File: config.mk
export PLATFORM = asap7
export DESIGN_NAME = dvi_link_ctrl
export DESIGN_NICKNAME = d
export VERILOG_FILES = /design/src/rtl/dvi_link_ctrl.sv
export SDC_FILE = /design/constraint.sdc
export NUM_CORES = 1
export LEC_CHECK = 0
export BUFFER_PORTS_ARGS = -buffer_cell BUFx2_ASAP7_75t_R
export CAP_MARGIN = 20
export CORE_MARGIN = 1
export CORE_UTILIZATION = 40
export CORNER = TC
export DETAILED_ROUTE_END_ITERATION = 7
export GPL_TIMING_DRIVEN = 0
export PLACE_DENSITY = 0.68
export SLEW_MARGIN = 20
export SYNTH_ARGS = -nofsm -noshare
export SYNTH_HDL_FRONTEND = slang
export SYNTH_SLANG_ARGS = --single-unit
File: constraint.sdc
# times in ps, capacitances in fF
create_clock -name clk_i -period 530 [get_ports clk_i]
set_clock_uncertainty 20 [all_clocks]
set_input_delay 26.5 -clock clk_i [delete_from_list [all_inputs] [get_ports clk_i]]
set_output_delay 26.5 -clock clk_i [all_outputs]
set_load 0.5 [all_outputs]
File: src/rtl/dvi_link_ctrl.sv
// dvi_link_ctrl -- bring-up / teardown sequencer for the DVI output path.
// Runs entirely in the pixel-clock domain. Waits for a stable PLL lock, holds
// the sync/encode/serialize path in reset, blanks video for a few frames and
// then enables video. Tears down at a frame boundary and recovers from lock
// loss or a stalled sync generator (frame watchdog).
//
// Ports:
//   clk_i            pixel clock
//   rst_ni           asynchronous active-low reset
//   enable_i         level, 1 = link requested up
//   pll_locked_i     PLL lock, already synchronised to clk_i
//   frame_start_i    1-cycle pulse at the start of each frame
//   datapath_rst_o   registered active-high reset for the video datapath
//   blank_o          registered, 1 = force RGB to zero
//   link_up_o        registered, 1 only while video is active
//   state_o          current state (IDLE=0 .. DRAIN=5)
//   frame_timeout_o  1-cycle pulse when the frame watchdog expires
//   lock_loss_cnt_o  saturating count of lock losses after lock was qualified
module dvi_link_ctrl #(
  parameter int unsigned LOCK_STABLE_CYCLES = 1024,
  parameter int unsigned RST_HOLD_CYCLES    = 16,
  parameter int unsigned BLANK_FRAMES       = 2,
  parameter int unsigned FRAME_TIMEOUT      = 1048576
) (
  input  logic       clk_i,
  input  logic       rst_ni,
  input  logic       enable_i,
  input  logic       pll_locked_i,
  input  logic       frame_start_i,
  output logic       datapath_rst_o,
  output logic       blank_o,
  output logic       link_up_o,
  output logic [2:0] state_o,
  output logic       frame_timeout_o,
  output logic [7:0] lock_loss_cnt_o
);

  localparam int unsigned LW = $clog2(LOCK_STABLE_CYCLES + 1);
  localparam int unsigned HW = $clog2(RST_HOLD_CYCLES + 1);
  localparam int unsigned FW = $clog2(BLANK_FRAMES + 1);
  localparam int unsigned TW = $clog2(FRAME_TIMEOUT + 1);

  // Each counter holds the number of qualifying cycles/pulses already seen,
  // so the terminal event fires when the counter sits at (limit - 1).
  localparam logic [LW-1:0] LOCK_LAST  = LW'(LOCK_STABLE_CYCLES - 1);
  localparam logic [HW-1:0] HOLD_LAST  = HW'(RST_HOLD_CYCLES - 1);
  localparam logic [FW-1:0] FRAME_LAST = FW'(BLANK_FRAMES - 1);
  localparam logic [TW-1:0] WD_LAST    = TW'(FRAME_TIMEOUT - 1);

  typedef enum logic [2:0] {
    ST_IDLE       = 3'd0,
    ST_WAIT_LOCK  = 3'd1,
    ST_RESET_HOLD = 3'd2,
    ST_BLANK      = 3'd3,
    ST_ACTIVE     = 3'd4,
    ST_DRAIN      = 3'd5
  } state_e;

  state_e        state_q, state_d;
  logic [LW-1:0] lock_cnt_q, lock_cnt_d;
  logic [HW-1:0] hold_cnt_q, hold_cnt_d;
  logic [FW-1:0] frame_cnt_q, frame_cnt_d;
  logic [TW-1:0] wd_cnt_q, wd_cnt_d;
  logic [7:0]    loss_cnt_d;
  logic          timeout_d;
  logic          lost_d;
  logic          rst_d, blank_d, up_d;
  logic          wd_hit;

  assign wd_hit  = (wd_cnt_q == WD_LAST);
  assign state_o = state_q;

  // Next-state, counter and output decode; priority inside each state is
  // lock loss > enable low > watchdog > frame pulse > counter expiry.
  always_comb begin
    state_d     = state_q;
    lock_cnt_d  = lock_cnt_q;
    hold_cnt_d  = hold_cnt_q;
    frame_cnt_d = frame_cnt_q;
    wd_cnt_d    = wd_cnt_q;
    timeout_d   = 1'b0;
    lost_d      = 1'b0;
    case (state_q)
      ST_IDLE: begin
        if (enable_i) state_d = ST_WAIT_LOCK;
        else          state_d = ST_IDLE;
      end
      ST_WAIT_LOCK: begin
        // A dropout here only restarts qualification; it is not a loss event.
        if (!enable_i)                    state_d = ST_IDLE;
        else if (!pll_locked_i)           lock_cnt_d = '0;
        else if (lock_cnt_q == LOCK_LAST) state_d = ST_RESET_HOLD;
        else                              lock_cnt_d = lock_cnt_q + LW'(1);
      end
      ST_RESET_HOLD: begin
        if (!pll_locked_i)                lost_d = 1'b1;
        else if (!enable_i)               state_d = ST_IDLE;
        else if (hold_cnt_q == HOLD_LAST) state_d = ST_BLANK;
        else                              hold_cnt_d = hold_cnt_q + HW'(1);
      end
      ST_BLANK: begin
        if (!pll_locked_i)    lost_d = 1'b1;
        else if (!enable_i)   state_d = ST_IDLE;
        else if (wd_hit) begin
          state_d   = ST_RESET_HOLD;
          timeout_d = 1'b1;
        end else if (frame_start_i) begin
          wd_cnt_d = '0;
          if (frame_cnt_q == FRAME_LAST) state_d = ST_ACTIVE;
          else                           frame_cnt_d = frame_cnt_q + FW'(1);
        end else begin
          wd_cnt_d = wd_cnt_q + TW'(1);
        end
      end
      ST_ACTIVE: begin
        if (!pll_locked_i)  lost_d = 1'b1;
        else if (!enable_i) state_d = ST_DRAIN;
        else if (wd_hit) begin
          state_d   = ST_RESET_HOLD;
          timeout_d = 1'b1;
        end else if (frame_start_i) wd_cnt_d = '0;
        else                        wd_cnt_d = wd_cnt_q + TW'(1);
      end
      ST_DRAIN: begin
        // Video keeps flowing until the frame in flight is finished.
        if (!pll_locked_i) lost_d = 1'b1;
        else if (enable_i) state_d = ST_ACTIVE;
        else if (wd_hit) begin
          state_d   = ST_RESET_HOLD;
          timeout_d = 1'b1;
        end else if (frame_start_i) state_d = ST_IDLE;
        else                        wd_cnt_d = wd_cnt_q + TW'(1);
      end
      default: state_d = ST_IDLE;
    endcase

    if (lost_d) begin
      state_d = ST_WAIT_LOCK;
    end else begin
      state_d = state_d;
    end

    if (lost_d && (lock_loss_cnt_o != 8'hFF)) loss_cnt_d = lock_loss_cnt_o + 8'd1;
    else                                      loss_cnt_d = lock_loss_cnt_o;

    // Every state entry starts all counters from zero.
    if (state_d != state_q) begin
      lock_cnt_d  = '0;
      hold_cnt_d  = '0;
      frame_cnt_d = '0;
      wd_cnt_d    = '0;
    end else begin
      lock_cnt_d  = lock_cnt_d;
    end

    // Outputs are decoded from the next state so they register together with it.
    case (state_d)
      ST_IDLE, ST_WAIT_LOCK, ST_RESET_HOLD: begin
        rst_d = 1'b1; blank_d = 1'b1; up_d = 1'b0;
      end
      ST_BLANK: begin
        rst_d = 1'b0; blank_d = 1'b1; up_d = 1'b0;
      end
      ST_ACTIVE: begin
        rst_d = 1'b0; blank_d = 1'b0; up_d = 1'b1;
      end
      ST_DRAIN: begin
        rst_d = 1'b0; blank_d = 1'b0; up_d = 1'b0;
      end
      default: begin
        rst_d = 1'b1; blank_d = 1'b1; up_d = 1'b0;
      end
    endcase
  end

  // State, counters and all outputs.
  always_ff @(posedge clk_i or negedge rst_ni) begin
    if (!rst_ni) begin
      state_q         <= ST_IDLE;
      lock_cnt_q      <= '0;
      hold_cnt_q      <= '0;
      frame_cnt_q     <= '0;
      wd_cnt_q        <= '0;
      datapath_rst_o  <= 1'b1;
      blank_o         <= 1'b1;
      link_up_o       <= 1'b0;
      frame_timeout_o <= 1'b0;
      lock_loss_cnt_o <= 8'd0;
    end else begin
      state_q         <= state_d;
      lock_cnt_q      <= lock_cnt_d;
      hold_cnt_q      <= hold_cnt_d;
      frame_cnt_q     <= frame_cnt_d;
      wd_cnt_q        <= wd_cnt_d;
      datapath_rst_o  <= rst_d;
      blank_o         <= blank_d;
      link_up_o       <= up_d;
      frame_timeout_o <= timeout_d;
      lock_loss_cnt_o <= loss_cnt_d;
    end
  end

endmodule

==> impl_metrics.env, run 1 <==
export IMPL_grt_start_max_net_pins=55
export IMPL_relSlewSlack=0.772
export IMPL_path_class="reg2reg"
export IMPL_grt_overflow=0
export IMPL_post_dp_cell_area_um2=58.0
export IMPL_hold_violations=0
export IMPL_chipWidth_um=13.4
export IMPL_p_leak_uw=0.0449
export IMPL_row_count=41
export IMPL_viasPerCell=7.18
export IMPL_syn_to_final_growth_pct=15.1
export IMPL_grt_pass1_vias=3479
export IMPL_yosys_top_cells_count="54 x DFFASRHQNx1, 41 x INVx1, 36 x AND4x1"
export IMPL_worst_slew_pin_slew_ps=73.0
export IMPL_fin_crit_sh=0.928
export IMPL_r2r_start="wd_cnt_q[1]$_DFFE_PN0P_"
export IMPL_wirelength_mm=1.05
export IMPL_yosysWarnings=1
export IMPL_dr_pass1_iters=3
export IMPL_start_util=0.414
export IMPL_min_period_ps=492
export IMPL_crit_start="wd_cnt_q[1]$_DFFE_PN0P_"
export IMPL_synth_area_um2=52.0
export IMPL_gp_congestion=0.519
export IMPL_grt_pass1_wl_mm=1.69
export IMPL_synthTopCellsByArea="DFFASRHQNx1 39%, AND4x1 7.1%, OA21x2 5.7%"
export IMPL_cts_tree="built"
export IMPL_cts_buffers=5
export IMPL_yosys_area_top_type="DFFASRHQNx1"
export IMPL_num_io_pins=20
export IMPL_status="completed"
export IMPL_seq_area_frac_synth=0.394
export IMPL_setup_viol=0
export IMPL_wl_per_cell_um=1.91
export IMPL_postCtsSetupRepairBufs=0
export IMPL_fin_setup_tns_ps=0
export IMPL_max_freq_ghz=2.03
export IMPL_hpwlAfterDp_um=743
export IMPL_cts_hold_buf=2
export IMPL_worstSetupStartpointType="flop"
export IMPL_n_antenna_cell=0
export IMPL_worstPathRequired_ps=554
export IMPL_core_area_um2=126
export IMPL_final_area_um2=59.9
export IMPL_hold_class="in2async"
export IMPL_drive_gt1_frac=0.271
export IMPL_finalMaxSlewViolations=0
export IMPL_cts_sinks=54
export IMPL_ys_types=31
export IMPL_rsz0062_at_grt="false"
export IMPL_ys_flop_type="DFFASRHQNx1"
export IMPL_synthCells=382
export IMPL_vdd_ir_drop_worst_v=0.00169
export IMPL_cts_buffer_depth=2
export IMPL_end_kind="flop"
export IMPL_crit_arrival_ps=515
export IMPL_via_count=3947
export IMPL_postLayoutCoreUtil=0.477
export IMPL_ant_nets=0
export IMPL_syn_area_per_cell_um2=0.136
export IMPL_final_cell_count_no_fill=550
export IMPL_htree_levels=2
export IMPL_cap_violations=0
export IMPL_yosys_area_top_type_share=0.394
export IMPL_crit_fanout=10
export IMPL_cts_root_buf="BUFx4"
export IMPL_die_h_um=13.4
export IMPL_drtIter0Drc=140
export IMPL_post_route_drc_count=0
export IMPL_yosysMostFrequentCell="DFFASRHQNx1"
export IMPL_fin_nets=472
export IMPL_dp_cells=535
export IMPL_ys_seq_elements=54
export IMPL_clkSlewWorstSetupHoldPaths_ps=30
export IMPL_grt_usage=0.0726
export IMPL_die_area_um2=180
export IMPL_port_buffers=18
export IMPL_p_per_area_nw_per_um2=3310
export IMPL_cts_resized=0
export IMPL_clock_latency_ps=61
export IMPL_synthArstFlopShare=1.00
-- critical path: stages, from the launching register on --
cell and delay [ps]:
DFFASRHQNx1 83, OR5x1 68, OR5x1 51, BUFx3 26, NOR2x1 29, AO221x1 39
OR3x1 23, AND2x2 22, BUFx2 32, BUFx2 40, AND4x1 36
-- final timing paths --
kind / endpoint / slack, ps / depth (start not counted)
setup / recovery: hold_cnt_q[4]$_DFFE_PN0P_ / 38 / 10
max in group asynchronous: datapath_rst_o$_DFF_PN1_ / 446 / 5
min in group clk_i: state_o[2]$_DFF_PN0_ / 14 / 4
hold / removal: wd_cnt_q[10]$_DFFE_PN0P_ / 6 / 5
setup reg to reg: hold_cnt_q[4]$_DFFE_PN0P_ / 38 / 10
hold reg to reg: lock_loss_cnt_o[7]$_DFFE_PN0P_ / 39 / 1
-- final cells by class --
cell class / instances / area, µm²
Tap cell: 82 / 2.39
Inverter: 41 / 1.79
Clock buffer: 6 / 0.714
Fill cell: 659 / 65.7
Sequential cell: 54 / 20.5
Clock inverter: 2 / 0.190
Multi-Input combinational cell: 259 / 27.5
Timing Repair Buffer: 25 / 2.26
Tie cell: 54 / 2.36
Buffer: 27 / 2.22
-- cells in the final DEF, fill, tap and decap left out, types with 9 or more instances in the layout --
master        n
BUFx2        45
AND4x1       36
OAI21x1      15
AO21x1       19
AND2x2       15
NOR2x1       15
DFFASRHQNx1  54
TIEHIx1      54
OAI22x1      11
NAND2x1      27
OR3x1        19
OR4x1         9
OA21x2       29
OR5x1        10
INVx1        41
-- power by group --
group / internal [µW] / leakage, µW / switching [µW] / total [µW]
sequential: 78.3 / 0.00808 / 5.87 / 84.2
combinational: 19.3 / 0.0357 / 26.4 / 45.7
clock: 27.3 / 0.00113 / 40.9 / 68.2
total: 125 / 0.0449 / 73.2 / 198
-- flip-flops by register name, indices dropped and copies added (netlist names) --
signal,count
blank_o,1
datapath_rst_o,1
frame_cnt_q,2
frame_timeout_o,1
hold_cnt_q,5
link_up_o,1
lock_cnt_q,11
lock_loss_cnt_o,8
state_o,3
wd_cnt_q,21
-- per-stage QoR --
stage	total power [µW]	setup WS, ps	hold WS (ps)
after floorplan	119	84.2	-20.2
after global routing	207	26.0	5.32
after detailed placement	130	43.7	40.4
after global placement	130	46.3	38.6
after CTS	198	40.8	9.47
final	198	38.4	5.88
-- kinds of logic after synthesis --
family | Yosys count | synth area share
buffers and inverters | 68 | 0.0771
AOI/OAI and AO/OA | 94 | 0.209
xor gates and xnor gates | 9 | 0.0278
DFF | 54 | 0.394
other | 1 | 0.000841
and+or+nand+nor | 156 | 0.291
-- metal layers --
metal  track usage  up-vias  share of wire  wire length, µm
M5          0.0121        0          0.014               15
M1               -     1488              -                -
M2           0.175     2221           0.39              408
M7               0        -              0                0
M3           0.145      218           0.50              529
M4          0.0218       20          0.094               99
M6               0        0              0                0
No activity file was read; power rests on OpenSTA's default activity.
==> run 2, diff against run 1 <==
Settings changed: SETUP_SLACK_MARGIN from default to 40.0.
==> run 2 against run 1 <==
  * Via count grew 1.3%
  * Critical path type unchanged
  * Design area grew 1.4%
  * Largest power group unchanged
  * Combinational power is essentially flat
==> impl_metrics.env, run 2 (synthesis gave the netlist of run 1 again) <==
export IMPL_multi_input_area_um2=27.5
export IMPL_cp_slowest_stage_delay_ps=75
export IMPL_fill_cells=658
export IMPL_chipWidth_um=13.4
export IMPL_grt_overflow=0
export IMPL_max_freq_ghz=2.10
export IMPL_final_area_um2=60.7
export IMPL_row_count=41
export IMPL_status="completed"
export IMPL_rsz0062_at_grt="false"
export IMPL_fin_nets=481
export IMPL_wl_per_cell_um=1.89
export IMPL_grt_usage=0.0726
export IMPL_min_period_ps=476
export IMPL_grt_start_max_net_pins=55
export IMPL_crit_fanout=10
export IMPL_start_util=0.414
export IMPL_r2r_start="wd_cnt_q[1]$_DFFE_PN0P_"
export IMPL_rrSetupSlack_ps=54
export IMPL_wirelength_mm=1.06
export IMPL_path_class="reg2reg"
export IMPL_end_kind="flop"
export IMPL_viasPerCell=7.15
export IMPL_finalPower_uw=198
export IMPL_postLayoutCoreUtil=0.483
export IMPL_drtIter0Drc=151
export IMPL_p_per_area_nw_per_um2=3270
export IMPL_num_io_pins=20
export IMPL_cts_tree="built"
export IMPL_via_count=3997
export IMPL_port_buffers=18
export IMPL_cap_violations=0
export IMPL_largest_register="wd_cnt_q"
export IMPL_worstPathCellList="OR5x1 > OR5x1 > BUFx3 > NOR2x1 > AO221x1 > OR3x1 > AND2x2 > BUFx2 > BUFx3 > AND4x1"
export IMPL_slowest_stage="DFFASRHQNx1"
export IMPL_hpwlAfterDp_um=743
export IMPL_worstSetupStartpointType="flop"
export IMPL_vdd_ir_drop_worst_v=0.00169
export IMPL_post_dp_cell_area_um2=58.0
export IMPL_p_leak_uw=0.0469
export IMPL_syn_to_final_growth_pct=16.7
export IMPL_grt_pass1_wl_mm=1.69
export IMPL_core_area_um2=126
export IMPL_n_antenna_cell=0
export IMPL_clock_latency_ps=62
export IMPL_worst_slew_pin_slew_ps=72.0
export IMPL_rr_worst_depth=10
export IMPL_clkSlewWorstSetupHoldPaths_ps=30
export IMPL_htree_levels=2
export IMPL_setup_viol=0
export IMPL_gp_congestion=0.519
export IMPL_dr_pass1_iters=4
export IMPL_reg_top3="wd_cnt_q: 21 flops, lock_cnt_q: 11 flops, lock_loss_cnt_o: 8 flops"
export IMPL_cts_buffer_depth=2
export IMPL_reg2reg_to="hold_cnt_q[4]$_DFFE_PN0P_"
export IMPL_worstPathRequired_ps=554
export IMPL_cts_sinks=54
export IMPL_cts_buffers=5
export IMPL_fin_crit_sh=0.898
export IMPL_final_cell_mix="54 x DFFASRHQNx1, 54 x TIEHIx1, 43 x BUFx2, 41 x INVx1, 36 x AND4x1"
export IMPL_final_cell_count_no_fill=559
export IMPL_post_route_drc_count=0
export IMPL_die_area_um2=180
export IMPL_largest_reg_flops=21
export IMPL_regArea_um2=20.5
export IMPL_crit_arrival_ps=500
export IMPL_dp_cells=535
export IMPL_relSlewSlack=0.775
export IMPL_die_h_um=13.4
export IMPL_hold_violations=0
export IMPL_ant_nets=0
export IMPL_finalMaxSlewViolations=0
export IMPL_hold_class="in2async"
export IMPL_cts_root_buf="BUFx4"
export IMPL_drive_gt1_frac=0.285
export IMPL_fin_setup_tns_ps=0
export IMPL_grt_pass1_vias=3479
==> run 2: cell count changes in the layout (fill, tap and decap cells not counted) <==
cell   delta
BUFx2     -2
BUFx3    +11
==> run 2: worst max path at each step <==
stage | from | to | slack, ps | cells after the start
finish | wd_cnt_q[1]$_DFFE_PN0P_ | hold_cnt_q[4]$_DFFE_PN0P_ | 54 | 10
global route | wd_cnt_q[1]$_DFFE_PN0P_ | lock_cnt_q[3]$_DFFE_PN0P_ | 44 | 10
CTS | wd_cnt_q[1]$_DFFE_PN0P_ | hold_cnt_q[4]$_DFFE_PN0P_ | 41 | 10
detailed placement | wd_cnt_q[1]$_DFFE_PN0P_ | lock_cnt_q[3]$_DFFE_PN0P_ | 44 | 10
global placement | wd_cnt_q[1]$_DFFE_PN0P_ | frame_cnt_q[0]$_DFFE_PN0P_ | 46 | 10
floorplan | wd_cnt_q[1]$_DFFE_PN0P_ | wd_cnt_q[10]$_DFFE_PN0P_ | 84 | 10
==> run 2: metal layers <==
layer  track usage  vias up  share of wire  wire, µm
M7               0        -              0         0
M6               0        0              0         0
M5          0.0121        0          0.013        14
M4          0.0218       20          0.091        96
M3           0.145      219           0.51       535
M2           0.175     2252           0.39       413
M1               -     1506              -         -
==> run 2: worst max-delay path: cells and delay by family (launching register included) <==
| family | cells | cell delay [ps] |
|---|---|---|
| flip-flops | 1 | 75 |
| AO/OA/AOI/OAI | 1 | 39 |
| AND/OR/NAND/NOR | 6 | 226 |
| buffers and inverters | 3 | 93 |
==> run 2: area by class of cell <==
cell class                      instances  share of cell area
Tie cell                               54              0.0389
Tap cell                               82              0.0394
Buffer                                 27              0.0370
Clock buffer                            6              0.0118
Timing Repair Buffer                   34              0.0502
Inverter                               41              0.0296
Clock inverter                          2             0.00312
Sequential cell                        54               0.337
Multi-Input combinational cell        259               0.453
==> run 2: power breakdown <==
group | switching (µW) | internal, µW | total [µW] | leakage, µW
Sequential | 5.90 | 78.3 | 84.2 | 0.00808
Clock | 41.1 | 27.3 | 68.4 | 0.00113
Combinational | 26.4 | 19.3 | 45.7 | 0.0377
Total | 73.4 | 125 | 198 | 0.0469
==> run 2: stage by stage <==
stage	hold slack, ps	worst slack [ps]
6_report	6.08	54.1
5_1_grt	5.32	43.9
4_1_cts	9.47	40.8
3_5_place_dp	40.4	43.7
3_3_place_gp	38.6	46.3
2_1_floorplan	-20.2	84.2
==> run 2: repair_timing <==
item,in CTS,in global routing
setup endpoints to repair,0,20
setup buffers,0,9
hold buffers,2,3
hold endpoints to repair,38,12
gates resized for setup,0,2
==> run 3, diff against run 2 <==
Settings changed: CORE_MARGIN 1 to 1.2.
==> run 3 against run 2 <==
  * Worst setup slack gained 3.2 ps
  * Non-clock buffer count up 2
  * Sequential cell count stayed put
  * Global-route usage shrank 0.46 points
  * Register-to-register slack improved by 3 ps
  * Design area grew 0.26%
  * Hold slack better by 0.46 ps
  * Via count shrank 1.8%
  * First-iteration DRC count decreased by 38%
  * Clock power rose by 2%
  * Largest cell class unchanged
==> impl_metrics.env, run 3 (synthesis gave the netlist of run 1 again) <==
export IMPL_setup_viol=0
export IMPL_start_util=0.414
export IMPL_drive_gt1_frac=0.288
export IMPL_whs_ps=6.55
export IMPL_seqPwrFrac=0.423
export IMPL_hold_violations=0
export IMPL_htree_levels=2
export IMPL_dr_pass1_iters=4
export IMPL_multi_input_area_um2=27.5
export IMPL_num_io_pins=20
export IMPL_cts_tree="built"
export IMPL_largest_reg_flops=21
export IMPL_grt_overflow=0
export IMPL_cts_root_buf="BUFx4"
export IMPL_path_class="reg2reg"
export IMPL_finalMaxSlewViolations=0
export IMPL_cts_sinks=54
export IMPL_worstPathRequired_ps=552
export IMPL_p_sw_frac=0.344
export IMPL_pwr_share_comb=0.227
export IMPL_grt_start_max_net_pins=55
export IMPL_cap_violations=0
export IMPL_crit_fanout=10
export IMPL_wl_per_cell_um=1.88
export IMPL_status="completed"
export IMPL_pre_cts_ws_ps=41.2
export IMPL_worst_slew_pin_slew_ps=73.0
export IMPL_p_per_area_nw_per_um2=3280
export IMPL_crit_arrival_ps=495
export IMPL_post_route_drc_count=0
export IMPL_slowest_stage="DFFASRHQNx1"
export IMPL_row_count=41
export IMPL_cp_slowest_stage_delay_ps=79
export IMPL_syn_to_final_growth_pct=17.0
export IMPL_rsz0062_at_grt="false"
export IMPL_clock_latency_ps=59
export IMPL_max_freq_ghz=2.12
export IMPL_cts_buffer_depth=2
export IMPL_viasPerCell=7.00
export IMPL_cts_buffers=5
export IMPL_worstSetupStartpointType="flop"
export IMPL_p_leak_uw=0.0473
export IMPL_wirelength_mm=1.06
export IMPL_regArea_um2=20.5
export IMPL_largest_register="wd_cnt_q"
export IMPL_fin_crit_sh=0.892
export IMPL_fin_nets=483
export IMPL_clockPowerShare=0.350
export IMPL_hold_class="in2async"
export IMPL_vdd_ir_drop_worst_v=0.00132
export IMPL_n_antenna_cell=0
export IMPL_end_kind="flop"
export IMPL_switchingPower_uw=68.6
export IMPL_port_buffers=18
export IMPL_die_area_um2=190
export IMPL_relSlewSlack=0.772
export IMPL_final_cell_mix="54 x DFFASRHQNx1, 54 x TIEHIx1, 45 x BUFx2, 41 x INVx1, 36 x AND4x1"
export IMPL_clkSlewWorstSetupHoldPaths_ps=29
export IMPL_die_h_um=13.8
export IMPL_fill_cells=645
export IMPL_core_area_um2=126
export IMPL_min_period_ps=473
export IMPL_cpLargestDelayFamily="simple AND/OR/NAND/NOR gates"
export IMPL_grt_usage=0.0680
export IMPL_via_count=3926
export IMPL_gp_congestion=0.547
export IMPL_fin_ws_ps=57.3
export IMPL_chipWidth_um=13.8
export IMPL_drtIter0Drc=93
export IMPL_p_int_uw=131
export IMPL_worstPathCellList="OR5x1 > OR5x1 > BUFx3 > NOR2x1 > AO221x1 > OR3x1 > AND2x2 > BUFx2 > BUFx2 > AND4x1"
export IMPL_reg_top3="wd_cnt_q: 21 flops, lock_cnt_q: 11 flops, lock_loss_cnt_o: 8 flops"
export IMPL_grt_pass1_vias=3599
export IMPL_hpwlAfterDp_um=738
export IMPL_fin_setup_tns_ps=0
export IMPL_ant_nets=0
export IMPL_crit_buf_inv=3
export IMPL_grt_pass1_wl_mm=1.74
-- run 3: final timing paths --
check	startpoint	to	slack [ps]	cells after the start
max	wd_cnt_q[0]$_DFFE_PN0P_	wd_cnt_q[17]$_DFFE_PN0P_	57	10
min	rst_ni	lock_cnt_q[1]$_DFFE_PN0P_	7	5
max reg2reg	wd_cnt_q[0]$_DFFE_PN0P_	wd_cnt_q[17]$_DFFE_PN0P_	57	10
min reg2reg	lock_loss_cnt_o[7]$_DFFE_PN0P_	lock_loss_cnt_o[7]$_DFFE_PN0P_	40	1
max in group asynchronous	rst_ni	datapath_rst_o$_DFF_PN1_	444	5
min in group clk_i	pll_locked_i	frame_cnt_q[0]$_DFFE_PN0P_	19	5
-- run 3: area by class of cell --
class                   instances  share of cell area
multi-input cells             259               0.451
flip-flops and latches         54               0.336
repair buffers                 36              0.0520
well taps                      82              0.0393
tie cells                      54              0.0388
plain buffers                  27              0.0367
inverters                      41              0.0295
clock buffers                   8              0.0158
-- run 3: power by group through the flow --
stage	clock network (µW)	logic [µW]	registers, µW
detailed placement	0	43.5	86.9
global placement	0	43.1	86.8
finish	69.7	45.3	84.3
floorplan	0	33.2	86.1
CTS	71.3	43.8	84.4
global route	74.9	48.3	84.9
-- run 3: tightest hold or removal path, delay by kind of cell --
kind / cells / cell delay (ps)
buffers and inverters: 5 / 91
-- run 3: repair_timing --
action	in CTS	in global routing
endpoints found under the hold margin	24	13
resized for setup	0	1
setup buffers	1	10
hold buffers	2	3
setup endpoints to repair	1	20
pin swaps	0	1
-- run 3: layer usage --
layer / wire length (µm) / vias to the layer above / track usage / share of wire
M4: 75 / 19 / 0.0140 / 0.071
M2: 431 / 2204 / 0.166 / 0.41
M1: - / 1510 / - / -
M5: 16 / 0 / 0.0122 / 0.015
M3: 532 / 193 / 0.139 / 0.50
M6: 0 / 0 / 0 / 0
M7: 0 / - / 0 / 0
-- run 3: stage by stage --
| stage | instances | total power, µW | instance area, µm² | util |
|---|---|---|---|---|
| after floorplan | 435 | 119 | 54.3 | - |
| after global placement | 535 | 130 | 58.0 | 0.462 |
| after detailed placement | 535 | 130 | 58.0 | 0.462 |
| after CTS | 546 | 200 | 59.2 | 0.472 |
| after global routing | 561 | 208 | 60.8 | 0.485 |
| final | 561 | 199 | 60.8 | 0.485 |
